## config.mk

```make
export PLATFORM = ihp-sg13g2
export DESIGN_NAME = quick_cpu_sequencer
export DESIGN_NICKNAME = d
export VERILOG_FILES = /design/src/rtl/quick_cpu_sequencer.sv
export SDC_FILE = /design/constraint.sdc
export NUM_CORES = 1
export LEC_CHECK = 0
export ABC_AREA = 1
export ABC_CLOCK_PERIOD_IN_PS = 1280
export BUFFER_PORTS_ARGS = -buffer_cell sg13g2_buf_2
export CAP_MARGIN = 20
export CORE_MARGIN = 35
export CORE_UTILIZATION = 35
export DETAILED_ROUTE_END_ITERATION = 7
export PLACE_DENSITY = 0.64
export SLEW_MARGIN = 20
export SYNTH_ARGS = -nofsm -noshare
export SYNTH_HDL_FRONTEND = slang
export SYNTH_SLANG_ARGS = --single-unit
```

## constraint.sdc

```tcl
create_clock -name clk -period 1.28 [get_ports clk]
set_clock_uncertainty 0.2 [all_clocks]
set_input_delay 0.192 -clock clk [delete_from_list [all_inputs] [get_ports clk]]
set_output_delay 0.192 -clock clk [all_outputs]
set_load 0.02 [all_outputs]
```

## src/rtl/quick_cpu_sequencer.sv

```systemverilog
// Instruction sequencer for a tiny 8-bit CPU. It fetches one byte per instruction,
// decodes it into register-file write controls, and supports free-run, single-step and halt.
module quick_cpu_sequencer #(
  parameter int unsigned PC_W = 8,
  parameter int unsigned TMO  = 15
) (
  input  logic            clk,
  input  logic            rst,
  input  logic            run,
  input  logic            step,
  output logic            imem_req,
  output logic [PC_W-1:0] imem_addr,
  input  logic            imem_ack,
  input  logic [7:0]      imem_rdata,
  output logic            rf_we,
  output logic            rf_sel,
  output logic            rf_src,
  output logic [7:0]      imm,
  output logic [1:0]      alu_op,
  output logic [PC_W-1:0] pc,
  output logic            halted,
  output logic            fault
);

  typedef enum logic [1:0] {
    StIdle  = 2'b00,
    StFetch = 2'b01,
    StExec  = 2'b10,
    StHalt  = 2'b11
  } state_e;

  localparam logic [1:0] OpAlu  = 2'b00;
  localparam logic [1:0] OpLdi  = 2'b01;
  localparam logic [1:0] OpJmp  = 2'b10;
  localparam logic [1:0] OpHalt = 2'b11;

  localparam logic [3:0] TmoLast = 4'(TMO - 1);

  state_e          state_q, state_d;
  logic [PC_W-1:0] pc_q, pc_d;
  logic [7:0]      ir_q, ir_d;
  logic            step_q, step_d;
  logic [3:0]      cnt_q, cnt_d;
  logic            fault_q, fault_d;

  logic [1:0]      opcode;
  logic [PC_W-1:0] jmp_target;
  logic [PC_W-1:0] pc_inc;

  assign opcode     = ir_q[7:6];
  assign jmp_target = PC_W'({2'b00, ir_q[5:0]});
  assign pc_inc     = pc_q + PC_W'(1);

  always_ff @(posedge clk or posedge rst) begin
    if (rst) begin
      state_q <= StIdle;
      pc_q    <= '0;
      ir_q    <= '0;
      step_q  <= 1'b0;
      cnt_q   <= '0;
      fault_q <= 1'b0;
    end else begin
      state_q <= state_d;
      pc_q    <= pc_d;
      ir_q    <= ir_d;
      step_q  <= step_d;
      cnt_q   <= cnt_d;
      fault_q <= fault_d;
    end
  end

  always_comb begin
    state_d  = state_q;
    pc_d     = pc_q;
    ir_d     = ir_q;
    step_d   = step_q;
    cnt_d    = cnt_q;
    fault_d  = fault_q;
    imem_req = 1'b0;
    rf_we    = 1'b0;
    rf_sel   = 1'b0;
    rf_src   = 1'b0;
    imm      = 8'h00;
    alu_op   = 2'b00;
    halted   = 1'b0;

    unique case (state_q)
      StIdle: begin
        // run has priority, so a step pulse seen together with run is dropped
        if (run) begin
          state_d = StFetch;
          cnt_d   = '0;
        end else if (step) begin
          step_d  = 1'b1;
          state_d = StFetch;
          cnt_d   = '0;
        end
      end

      StFetch: begin
        imem_req = 1'b1;
        if (imem_ack) begin
          ir_d    = imem_rdata;
          state_d = StExec;
        end else if (cnt_q == TmoLast) begin
          fault_d = 1'b1;
          state_d = StHalt;
        end else begin
          cnt_d = cnt_q + 4'd1;
        end
      end

      StExec: begin
        unique case (opcode)
          OpAlu: begin
            rf_we  = 1'b1;
            rf_sel = ir_q[3];
            alu_op = ir_q[5:4];
            pc_d   = pc_inc;
          end
          OpLdi: begin
            rf_we  = 1'b1;
            rf_sel = ir_q[5];
            rf_src = 1'b1;
            imm    = {3'b000, ir_q[4:0]};
            pc_d   = pc_inc;
          end
          OpJmp: begin
            pc_d = jmp_target;
          end
          OpHalt: begin
            pc_d = pc_q;
          end
          default: begin
            pc_d = pc_q;
          end
        endcase

        if (opcode == OpHalt) begin
          state_d = StHalt;
        end else if (run && !step_q) begin
          state_d = StFetch;
          cnt_d   = '0;
        end else begin
          state_d = StIdle;
          step_d  = 1'b0;
        end
      end

      StHalt: begin
        halted = 1'b1;
      end

      default: begin
        state_d = StIdle;
      end
    endcase
  end

  assign imem_addr = pc_q;
  assign pc        = pc_q;
  assign fault     = fault_q;

endmodule

```

==> reports/qor.tcl, run 1 <==
set qor(routed_via_density) 5.29
set qor(synth_top_cell_area_share_pct) 48.3
set qor(syn2layout_area_growth_pct) 38.8
set qor(clk_latency_ps) 190
set qor(critical_path.most_common_cell) {nor2_2}
set qor(critical_path_peak_fanout) 5
set qor(cts_max_path_bufs) 2
set qor(hp-class) {in -> reg}
set qor(num-fill-cells) 396
set qor(worst_slew_pin_slew_ps) 205
set qor(post-route-util_pct) 51.3
set qor(final_worst_path_cycle_share_pct) 104
set qor(element_type_at_the_critical_path_end) {primary output}
set qor(cts_tree) {built}
set qor(synth.mux.area_fraction_pct) 0.745
set qor(final_hold_fails) 0
set qor(grt_first_pass_wirelength_um) 8540
set qor(route.final.wire_length_um) 5900
set qor(first_global_vias) 1297
set qor(timing.hold.ws_ps) 11.2
set qor(worst_flop_to_flop_path_startpoint) {state_q[0]}
set qor(r2r_setup_slack_ps) 10
set qor(synth_seq_cells) 24
set qor(outcome) {complete, but fails checks}
set qor(detailedRoute.firstPassIterationCount) 4
set qor(worst_ep_arrival_time_ps) 940
set qor(rr_worst_depth) 9
set qor(cp_startpoint_kind) {flop}
set qor(dieArea_um2) 23500
set qor(start_util_pct) 36.9
set qor(timing.critical_path.slowest_stage_cell) {dfrbpq_2}
set qor(setup.worst_path.class) {reg -> out}
set qor(tapcell.inserted) 0
set qor(layout_setup_ws_ps) -56.8
set qor(critPathRequiredTime_ps) 890
set qor(pwr_dens_nw_per_um2) 1010
set qor(synth_largest_area_cell) {dfrbpq_1}
set qor(reg_clk_slew_reported_paths_ps) 50
set qor(rsz0062_at_grt) {true}
set qor(fmax_mhz) 748
set qor(ys_types) 27
set qor(global_route.usage.total_pct) 3.26
set qor(globalRoute.totalOverflow) 0
set qor(vdd_drop_max_uv) 11100
set qor(crit_path_cells) {nor2_2, inv_4, nor2_2, nand2_2, buf_8, nor2_2, buf_8}
set qor(drtIter0Drc) 65
set qor(finalWeightedCongestion) 0.499
set qor(num_io_pins) 45
set qor(timing.critical_path.slowest_cell_delay_ps) 220
set qor(syn_area_um2) 2430
set qor(critical_path.startpoint) {state_q[0]}
set qor(layout.cells.most_common_list) {40 x buf_2, 25 x nand2_1, 24 x inv_1, 22 x dfrbpq_1, 18 x o21ai_1}
set qor(crit_reg_reg_endpoint) {imem_addr[7]}
set qor(post_route_setup_tns_ps) -409
set qor(drt_drc_violations_left) 0
set qor(post_synth_inst_count) 177
set qor(synth_compound_area_share_pct) 13.9
set qor(drv_fanout) 0
set qor(final_cell_count_no_fill) 247
set qor(yosys-top-cells-area) {dfrbpq_1 48%, nand2_1 7.5%, o21ai_1 6.7%}
set qor(proportion_of_layout_cells_with_a_drive_suffix_above_1_pct) 34.4
set qor(power.leakage_nw) 224
set qor(finalSetupViolCount) 9
set qor(detailed_place_hpwl_um) 4440
set qor(synth_simple_gate_area_share_pct) 25.3
set qor(core.rowCount) 21
set qor(postSynthAreaPerCell_um2) 13.8
set qor(timing.final.max_slew_violations) 0
set qor(cts.htree.levels) 2
set qor(largest_net_degree_at_the_start_of_global_routing) 9
set qor(dominant_combinational_cell_family_by_area_after_synthesis) {simple AND/OR/NAND/NOR gates}
set qor(worst_slew_margin_rel_pct) 91.8
set qor(vias) 1306
set qor(port-buffer-count) 41
set qor(post-place-cells) 217
set qor(most_common_library_cell_in_the_layout_ignoring_fill_and_taps) {buf_2}
set qor(ys_warn_count) 1
set qor(antennaDiodeCount) 0
set qor(total_power_mw) 3.42
set qor(core_um2) 6590
set qor(finalNetCount) 262
set qor(area_share_of_xor_xnor_cells_in_the_synthesized_design_pct) 0
set qor(cts.sinks) 24
set qor(clk_tree_root_cell) {buf_4}
set qor(grt_antenna_before_repair) 0
set qor(route.detailed.wl_per_inst_um) 23.9
set qor(final_period_minus_worst_setup_slack_ps) 1340
set qor(cts_inserted_buffers) 5
set qor(failed_checks) {setup timing}
set qor(yosysSeqAreaShare_pct) 48.3
set qor(die_x_um) 153
set qor(maxCapViolations) 0
set qor(overall_die_height_um) 153
set qor(postRouteAntennaNets) 0
set qor(cp-endpoint) {imm[1]}
[critical path: cells and delay by family (launching register included)]
kind / cells / cell delay [ps]
simple gates: 4 / 300
buf+inv: 3 / 230
flops: 1 / 220
[where the power goes]
part	internal, mW	total (mW)	switching (mW)
clock network	0.144	0.296	0.152
logic	0.650	1.51	0.860
registers	1.46	1.61	0.154
[worst min-delay path by stage]
stage	from	cells after the start	slack, ps	end
global route	run	3	5	step_q
global placement	fault	1	80	fault
floorplan	ir_q[1]	2	70	imem_addr[1]
CTS	run	3	6	step_q
finish	run	3	10	step_q
detailed placement	fault	1	80	fault
[sequential cells by signal, indices dropped and copies added (netlist names)]
| register | count |
|---|---|
| imem_addr | 8 |
| ir_q | 8 |
| cnt_q | 4 |
| state_q | 2 |
| fault | 1 |
| step_q | 1 |
[through the flow]
step	cell area, um^2	worst slack (ps)
finish	3380	-56.8
global route	3380	-135
CTS	3210	-42.6
detailed placement	2830	45.4
global placement	2830	72.7
floorplan	2450	14.6
[logic make-up (layout without fill, tap and decap cells)]
kind of cell / count (synthesis) / in the layout
other cells: 1 / 3
simple gates: 72 / 72
flops: 24 / 24
buf+inv: 43 / 111
mux: 1 / 1
compound gates: 36 / 36
[cell usage after synthesis]
library cell	count
inv_1	25
nand2_1	25
dfrbpq_1	24
nor2_1	21
o21ai_1	18
a21oi_1	13
buf_1	11
nand3_1	5
a22oi_1	4
nand2_2	4
nand2b_1	4
inv_2	3
nor2b_2	3
buf_2	2
nor2_2	2
nor4_1	2
a21o_1	1
and3_1	1
buf_4	1
inv_4	1
mux2_1	1
nand2b_2	1
nand3b_1	1
nor2b_1	1
nor3_1	1
nor3_2	1
tielo	1
[final cells by class]
type                       instances  area (um^2)  area share, %
sequential                        24         1180           34.9
multi-input combinational        109         1010           30.0
timing repair buffer              77          913           27.0
inverter                          29          181           5.37
clock buffer                       5         72.6           2.15
tie                                3         21.8          0.644
[timing repair]
action                                  in CTS  in global routing
hold endpoints to repair                     9                  0
hold buffers                                 9                  0
setup buffers                                8                  8
pin swaps                                    1                  3
resized for setup                           16                 12
endpoints found under the setup margin       9                 21
[metal layers]
layer / track usage [%] / vias to the layer above / wire length [um]
Metal5: 0 / - / 24
Metal4: 0 / 2 / 226
Metal3: 5.58 / 37 / 2720
Metal2: 7.67 / 559 / 2930
Metal1: - / 708 / -
Power figures use the tool's default switching activity.
==> inputs of run 2 (changes only) <==
--- a/config.mk
+++ b/config.mk
@@ -12,7 +12,7 @@
 export CORE_MARGIN = 35
 export CORE_UTILIZATION = 35
 export DETAILED_ROUTE_END_ITERATION = 7
-export PLACE_DENSITY = 0.64
+export PLACE_DENSITY = 0.63
 export SLEW_MARGIN = 20
 export SYNTH_ARGS = -nofsm -noshare
 export SYNTH_HDL_FRONTEND = slang
==> run 2 against run 1 <==
Net effect: the run still ends with setup timing unresolved; flip-flop and latch count unchanged; hold slack improved by 33 ps; largest cell class unchanged; sequential share of layout area is 0.19 points higher; critical path type unchanged; combinational power down 3%; die area did not move; worst setup slack worse by 2.4 ps; design area is 0.54% lower; global-route usage shrank 0.082 points; via count rose by 1.0%.
==> reports/qor.tcl, run 2 (synthesized netlist as in run 1, its figures left out) <==
set qor(grt_first_pass_wirelength_um) 8430 ;# -1.3%
set qor(power.leakage_nw) 221 ;# -1.4%
set qor(num-fill-cells) 405 ;# +2.3%
set qor(largest_net_degree_at_the_start_of_global_routing) 9 ;# unchanged
set qor(rr_worst_depth) 13 ;# +4
set qor(clk_tree_root_cell) {buf_4}
set qor(finalWeightedCongestion) 0.493 ;# -1.2%
set qor(route.final.wire_length_um) 5840 ;# -1.1%
set qor(detailedRoute.firstPassIterationCount) 4 ;# unchanged
set qor(timing.final.max_slew_violations) 0 ;# unchanged
set qor(fmax_mhz) 747 ;# -0.18%
set qor(cts_max_path_bufs) 2 ;# unchanged
set qor(drtIter0Drc) 56 ;# -14%
set qor(global_route.usage.total_pct) 3.18 ;# -0.082 points
set qor(finalSetupViolCount) 8 ;# -1
set qor(detailed_place_hpwl_um) 4470 ;# +0.63%
set qor(vias) 1319 ;# +1.0%
set qor(final_cell_count_no_fill) 253 ;# +2.4%
set qor(cp_startpoint_kind) {flop}
set qor(dp_slack_ps) 51.5 ;# +6.08 ps
set qor(dieArea_um2) 23500 ;# unchanged
set qor(reg_clk_slew_reported_paths_ps) 40 ;# about the same
set qor(vdd_drop_max_uv) 7860 ;# -29%
set qor(tapcell.inserted) 0 ;# unchanged
set qor(drv_fanout) 0 ;# unchanged
set qor(maxCapViolations) 0 ;# unchanged
set qor(cts.htree.levels) 2 ;# unchanged
set qor(postRouteAntennaNets) 0 ;# unchanged
set qor(post-place-cells) 217 ;# unchanged
set qor(hp-class) {in -> reg}
set qor(route.detailed.wl_per_inst_um) 23.1 ;# -3.4%
set qor(critPathRequiredTime_ps) 890 ;# about the same
set qor(grt_antenna_before_repair) 0 ;# unchanged
set qor(worst_flop_to_flop_path_startpoint) {state_q[1]}
set qor(clk_latency_ps) 190 ;# about the same
set qor(final_hold_fails) 0 ;# unchanged
set qor(finalNetCount) 268 ;# +2.3%
set qor(critical_path_peak_fanout) 4 ;# -1
set qor(rsz0062_at_grt) {true}
set qor(cts.sinks) 24 ;# unchanged
set qor(min_to) {fault}
set qor(cts_tree) {built}
set qor(crit_reg_reg_endpoint) {imem_addr[7]}
set qor(antennaDiodeCount) 0 ;# unchanged
set qor(final_worst_path_cycle_share_pct) 105 ;# +0.19 points
set qor(cts_inserted_buffers) 5 ;# unchanged
set qor(outcome) {complete, but fails checks}
set qor(failed_checks) {setup timing}
set qor(layout.cells.most_common_list) {39 x buf_2, 25 x buf_1, 23 x inv_1, 23 x nand2_1, 22 x dfrbpq_1}
set qor(num_io_pins) 45 ;# unchanged
set qor(most_common_library_cell_in_the_layout_ignoring_fill_and_taps) {buf_2}
set qor(globalRoute.totalOverflow) 0 ;# unchanged
set qor(r2r_setup_slack_ps) -40 ;# -50 ps
set qor(first_global_vias) 1354 ;# +4.4%
set qor(core_um2) 6590 ;# unchanged
set qor(timing.hold.worst_path_depth) 4 ;# +1
set qor(setup.worst_path.class) {reg -> out}
set qor(final_period_minus_worst_setup_slack_ps) 1340 ;# +2.44 ps
set qor(ff_latch_area_um2) 1180 ;# unchanged
set qor(post-route-util_pct) 51.0 ;# -0.28 points
set qor(port-buffer-count) 41 ;# unchanged
set qor(worst_slew_pin_slew_ps) 223 ;# +17.7 ps
set qor(core.rowCount) 21 ;# unchanged
set qor(pwr_dens_nw_per_um2) 1000 ;# -0.91%
set qor(layout_setup_ws_ps) -59.3 ;# -2.44 ps
set qor(worst_slew_margin_rel_pct) 91.1 ;# -0.71 points
set qor(multi_input_combinational_cell_area_um2) 1020 ;# +0.36%
set qor(total_power_mw) 3.37 ;# -1.4%
set qor(overall_die_height_um) 153 ;# unchanged
set qor(start_util_pct) 36.9 ;# unchanged
set qor(proportion_of_layout_cells_with_a_drive_suffix_above_1_pct) 32.4 ;# -2.0 points
set qor(timing.hold.worst.start) {imem_ack}
set qor(element_type_at_the_critical_path_end) {primary output}
set qor(die_x_um) 153 ;# unchanged
set qor(routed_via_density) 5.21 ;# -1.4%
set qor(syn2layout_area_growth_pct) 38.1
set qor(drt_drc_violations_left) 0 ;# unchanged
set qor(worst_ep_arrival_time_ps) 950 ;# about the same
==> run 2: timing repair <==
action	in CTS	in global routing
setup buffers	15	9
endpoints found under the setup margin	9	17
hold buffers	9	1
resized for setup	16	10
endpoints found under the hold margin	9	1
pin swaps	4	3
==> run 2: area by class of cell <==
class,instances,area share [%]
clock buffer,5,2.16
inverter,29,5.34
multi-input combinational,109,30.2
sequential,24,35.1
tie,3,0.648
timing repair buffer,83,26.6
==> run 2: metrics by stage <==
step / setup TNS (ps) / area (um^2) / hold WS (ps)
after floorplan: 0 / 2450 / 74.6
after global placement: 0 / 2790 / 77.1
after detailed placement: 0 / 2790 / 80.3
after CTS: -245 / 3220 / 4.15
after global routing: -1270 / 3360 / 46.9
final: -380 / 3360 / 43.8
==> run 2: routing by layer <==
layer,vias up,wire length (um),track usage [%]
Metal1,721,-,-
Metal5,-,0,0
Metal4,0,110,0
Metal2,574,2930,6.97
Metal3,24,2800,5.84
==> run 2: worst max-delay path by stage <==
stage               start  slack [ps]            to  depth (start not counted)
5_1_grt        state_q[1]        -140        imm[3]                          8
3_5_place_dp   state_q[0]          50      cnt_q[0]                          7
3_3_place_gp   state_q[0]          80      cnt_q[2]                          6
4_1_cts        state_q[1]         -40  imem_addr[7]                         15
2_1_floorplan  state_q[1]          10        imm[0]                          6
6_report       state_q[1]         -60        imm[4]                          8
==> run 2: worst max-delay path, stage by stage (launching register included) <==
cell,delay (ps)
dfrbpq_2,200
inv_2,40
nor2_2,80
inv_4,50
nor2_2,70
nand2_2,70
buf_4,90
nor2_2,60
buf_8,90
==> run 2: power breakdown <==
| group | switching (mW) | internal, mW | total (mW) |
|---|---|---|---|
| registers | 0.155 | 1.46 | 1.61 |
| clock network | 0.149 | 0.144 | 0.293 |
| logic | 0.853 | 0.611 | 1.46 |
| total | 1.16 | 2.21 | 3.37 |
==> inputs of run 3 (changes only) <==
--- a/config.mk
+++ b/config.mk
@@ -9,10 +9,12 @@
 export ABC_CLOCK_PERIOD_IN_PS = 1280
 export BUFFER_PORTS_ARGS = -buffer_cell sg13g2_buf_2
 export CAP_MARGIN = 20
+export CELL_PAD_IN_SITES_DETAIL_PLACEMENT = 0
+export CELL_PAD_IN_SITES_GLOBAL_PLACEMENT = 1
 export CORE_MARGIN = 35
 export CORE_UTILIZATION = 35
 export DETAILED_ROUTE_END_ITERATION = 7
-export PLACE_DENSITY = 0.63
+export PLACE_DENSITY = 0.78
 export SLEW_MARGIN = 20
 export SYNTH_ARGS = -nofsm -noshare
 export SYNTH_HDL_FRONTEND = slang
==> run 3 against run 2 <==
Net effect: the flow still finishes with violations (setup timing); first-iteration DRC count is 5.4% higher; worst setup slack better by 2.1 ps; total power is 0.34% higher; sequential power hardly changed; sequential share of layout area about the same; via count decreased by 2.8%; final cell count down 1.6%; utilization barely moved; global-route usage up 0.070 points.
==> reports/qor.tcl, run 3 (synthesized netlist as in run 1, its figures left out) <==
set qor(overall_die_height_um) 153 ;# unchanged
set qor(tapcell.inserted) 0 ;# unchanged
set qor(dp_slack_ps) 33.1 ;# -18.4 ps
set qor(globalRoute.totalOverflow) 0 ;# unchanged
set qor(ff_latch_area_um2) 1180 ;# unchanged
set qor(pwr_dens_nw_per_um2) 1010 ;# +0.39%
set qor(worst_slew_pin_slew_ps) 165 ;# -57.8 ps
set qor(timing.final.max_slew_violations) 0 ;# unchanged
set qor(cp_startpoint_kind) {flop}
set qor(failed_checks) {setup timing}
set qor(global_route.usage.total_pct) 3.25 ;# +0.070 points
set qor(grt_first_pass_wirelength_um) 8520 ;# +1.1%
set qor(grt_antenna_before_repair) 0 ;# unchanged
set qor(layout.cells.most_common_list) {40 x buf_2, 25 x nand2_1, 24 x inv_1, 22 x dfrbpq_1, 19 x buf_1}
set qor(post_route_setup_tns_ps) -326 ;# +53.9 ps
set qor(num_io_pins) 45 ;# unchanged
set qor(cts_inserted_buffers) 5 ;# unchanged
set qor(finalSetupViolCount) 9 ;# +1
set qor(worst_ep_arrival_time_ps) 950 ;# about the same
set qor(timing.critical_path.slowest_cell_delay_ps) 210 ;# about the same
set qor(antennaDiodeCount) 0 ;# unchanged
set qor(drt_drc_violations_left) 0 ;# unchanged
set qor(cts.sinks) 24 ;# unchanged
set qor(final_cell_count_no_fill) 249 ;# -1.6%
set qor(maxCapViolations) 0 ;# unchanged
set qor(finalWeightedCongestion) 0.510 ;# +3.4%
set qor(route.detailed.wl_per_inst_um) 23.6 ;# +2.3%
set qor(clk_latency_ps) 190 ;# about the same
set qor(critical-path-top-delay-family) {simple AND/OR/NAND/NOR gates}
set qor(cts_tree) {built}
set qor(routed_via_density) 5.15 ;# -1.2%
set qor(setup.worst_path.class) {reg -> out}
set qor(vdd_drop_max_uv) 8120 ;# +3.3%
set qor(port-buffer-count) 41 ;# unchanged
set qor(outcome) {complete, but fails checks}
set qor(vias) 1282 ;# -2.8%
set qor(finalNetCount) 264 ;# -1.5%
set qor(final_worst_path_cycle_share_pct) 104 ;# -0.16 points
set qor(metal3WireLength_um) 2580 ;# -7.8%
set qor(postRouteAntennaNets) 0 ;# unchanged
set qor(metal4_wirelength_um) 166 ;# +51%
set qor(crit_path_cells) {nor2_2, inv_4, nor2_2, nand2_2, buf_4, nor2_2, buf_8}
set qor(multi_input_combinational_cell_area_um2) 1000 ;# -1.4%
set qor(num-fill-cells) 415 ;# +2.5%
set qor(critical_path.most_common_cell) {nor2_2}
set qor(most_common_library_cell_in_the_layout_ignoring_fill_and_taps) {buf_2}
set qor(critPathRequiredTime_ps) 890 ;# about the same
set qor(start_util_pct) 36.9 ;# unchanged
set qor(element_type_at_the_critical_path_end) {primary output}
set qor(timing.hold.ws_ps) 10.9 ;# -32.9 ps
set qor(metal2_layer_wirelength_in_the_final_routing_um) 3130 ;# +7.0%
set qor(final_period_minus_worst_setup_slack_ps) 1340 ;# -2.10 ps
set qor(syn2layout_area_growth_pct) 38.0 ;# about the same
set qor(die_x_um) 153 ;# unchanged
set qor(drv_fanout) 0 ;# unchanged
set qor(drtIter0Drc) 59 ;# +5.4%
set qor(dpl_cell_area_um2) 2820 ;# +0.98%
set qor(cts_max_path_bufs) 2 ;# unchanged
set qor(cts.htree.levels) 2 ;# unchanged
set qor(power.leakage_nw) 220 ;# about the same
set qor(timing.critical_path.slowest_stage_cell) {dfrbpq_2}
set qor(route.final.wire_length_um) 5880 ;# +0.72%
set qor(fmax_mhz) 748 ;# +0.16%
set qor(core.rowCount) 21 ;# unchanged
set qor(proportion_of_layout_cells_with_a_drive_suffix_above_1_pct) 32.9 ;# +0.52 points
set qor(first_global_vias) 1323 ;# -2.3%
set qor(dieArea_um2) 23500 ;# unchanged
set qor(critical_path_peak_fanout) 5 ;# +1
set qor(largest_net_degree_at_the_start_of_global_routing) 9 ;# unchanged
set qor(post-place-cells) 218 ;# +0.46%
set qor(clk_tree_root_cell) {buf_4}
set qor(design_area_final_um2) 3360 ;# about the same
set qor(core_um2) 6590 ;# unchanged
set qor(layout_setup_ws_ps) -57.1 ;# +2.10 ps
set qor(path_buf_inv) 3 ;# -1
set qor(hp-class) {in -> reg}
set qor(final_hold_fails) 0 ;# unchanged
set qor(detailed_place_hpwl_um) 4530 ;# +1.4%
set qor(detailedRoute.firstPassIterationCount) 4 ;# unchanged
set qor(worst_slew_margin_rel_pct) 93.4 ;# +2.3 points
set qor(reg_clk_slew_reported_paths_ps) 50 ;# about the same
set qor(rsz0062_at_grt) {true}
==> run 3: per-layer routing <==
| metal | vias to the layer above | part of all wire, % | global-route usage (%) |
|---|---|---|---|
| Metal5 | - | 0 | 0 |
| Metal1 | 711 | - | - |
| Metal2 | 538 | 53 | 7.69 |
| Metal3 | 31 | 44 | 5.52 |
| Metal4 | 2 | 2.8 | 0 |
==> run 3: final timing paths <==
path	startpoint	endpoint	slack, ps	cells past startpoint
max	state_q[0]	imm[2]	-60	7
min	run	step_q	10	3
max reg2reg	state_q[0]	imem_addr[7]	50	8
min reg2reg	fault	fault	90	1
max in group asynchronous	rst	imem_addr[4]	530	3
min in group asynchronous	rst	ir_q[4]	130	2
==> run 3: through the flow <==
stage          power (mW)  util, %
4_1_cts              3.25     47.9
6_report             3.38     51.0
3_3_place_gp         2.83     42.7
2_1_floorplan        2.42        -
3_5_place_dp         2.85     42.7
5_1_grt              3.60     51.0
==> run 3: layout make-up <==
type | count | area share [%]
multi-input combinational | 109 | 29.8
clock buffer | 5 | 2.16
timing repair buffer | 79 | 27.1
tie | 3 | 0.648
inverter | 29 | 5.18
sequential | 24 | 35.1
==> run 3: what timing repair did <==
action,in CTS,in global routing
pin swaps,3,3
gates resized for setup,13,10
setup endpoints to repair,8,18
setup buffers,7,10
hold buffers,9,0
endpoints found under the hold margin,9,0
==> run 3: worst reg2reg max path: stages (launching register included) <==
cell and delay (ps):
dfrbpq_2 210, nor2_2 100, inv_4 40, buf_2 110, nor2_2 130, buf_1 140
nand2_2 70, nand2b_2 30, nor2b_2 80
==> run 3: power by group <==
| part | internal [mW] | switching, mW | total, mW |
|---|---|---|---|
| combinational | 0.630 | 0.848 | 1.48 |
| clock | 0.144 | 0.155 | 0.299 |
| sequential | 1.46 | 0.148 | 1.61 |
| total | 2.23 | 1.15 | 3.38 |
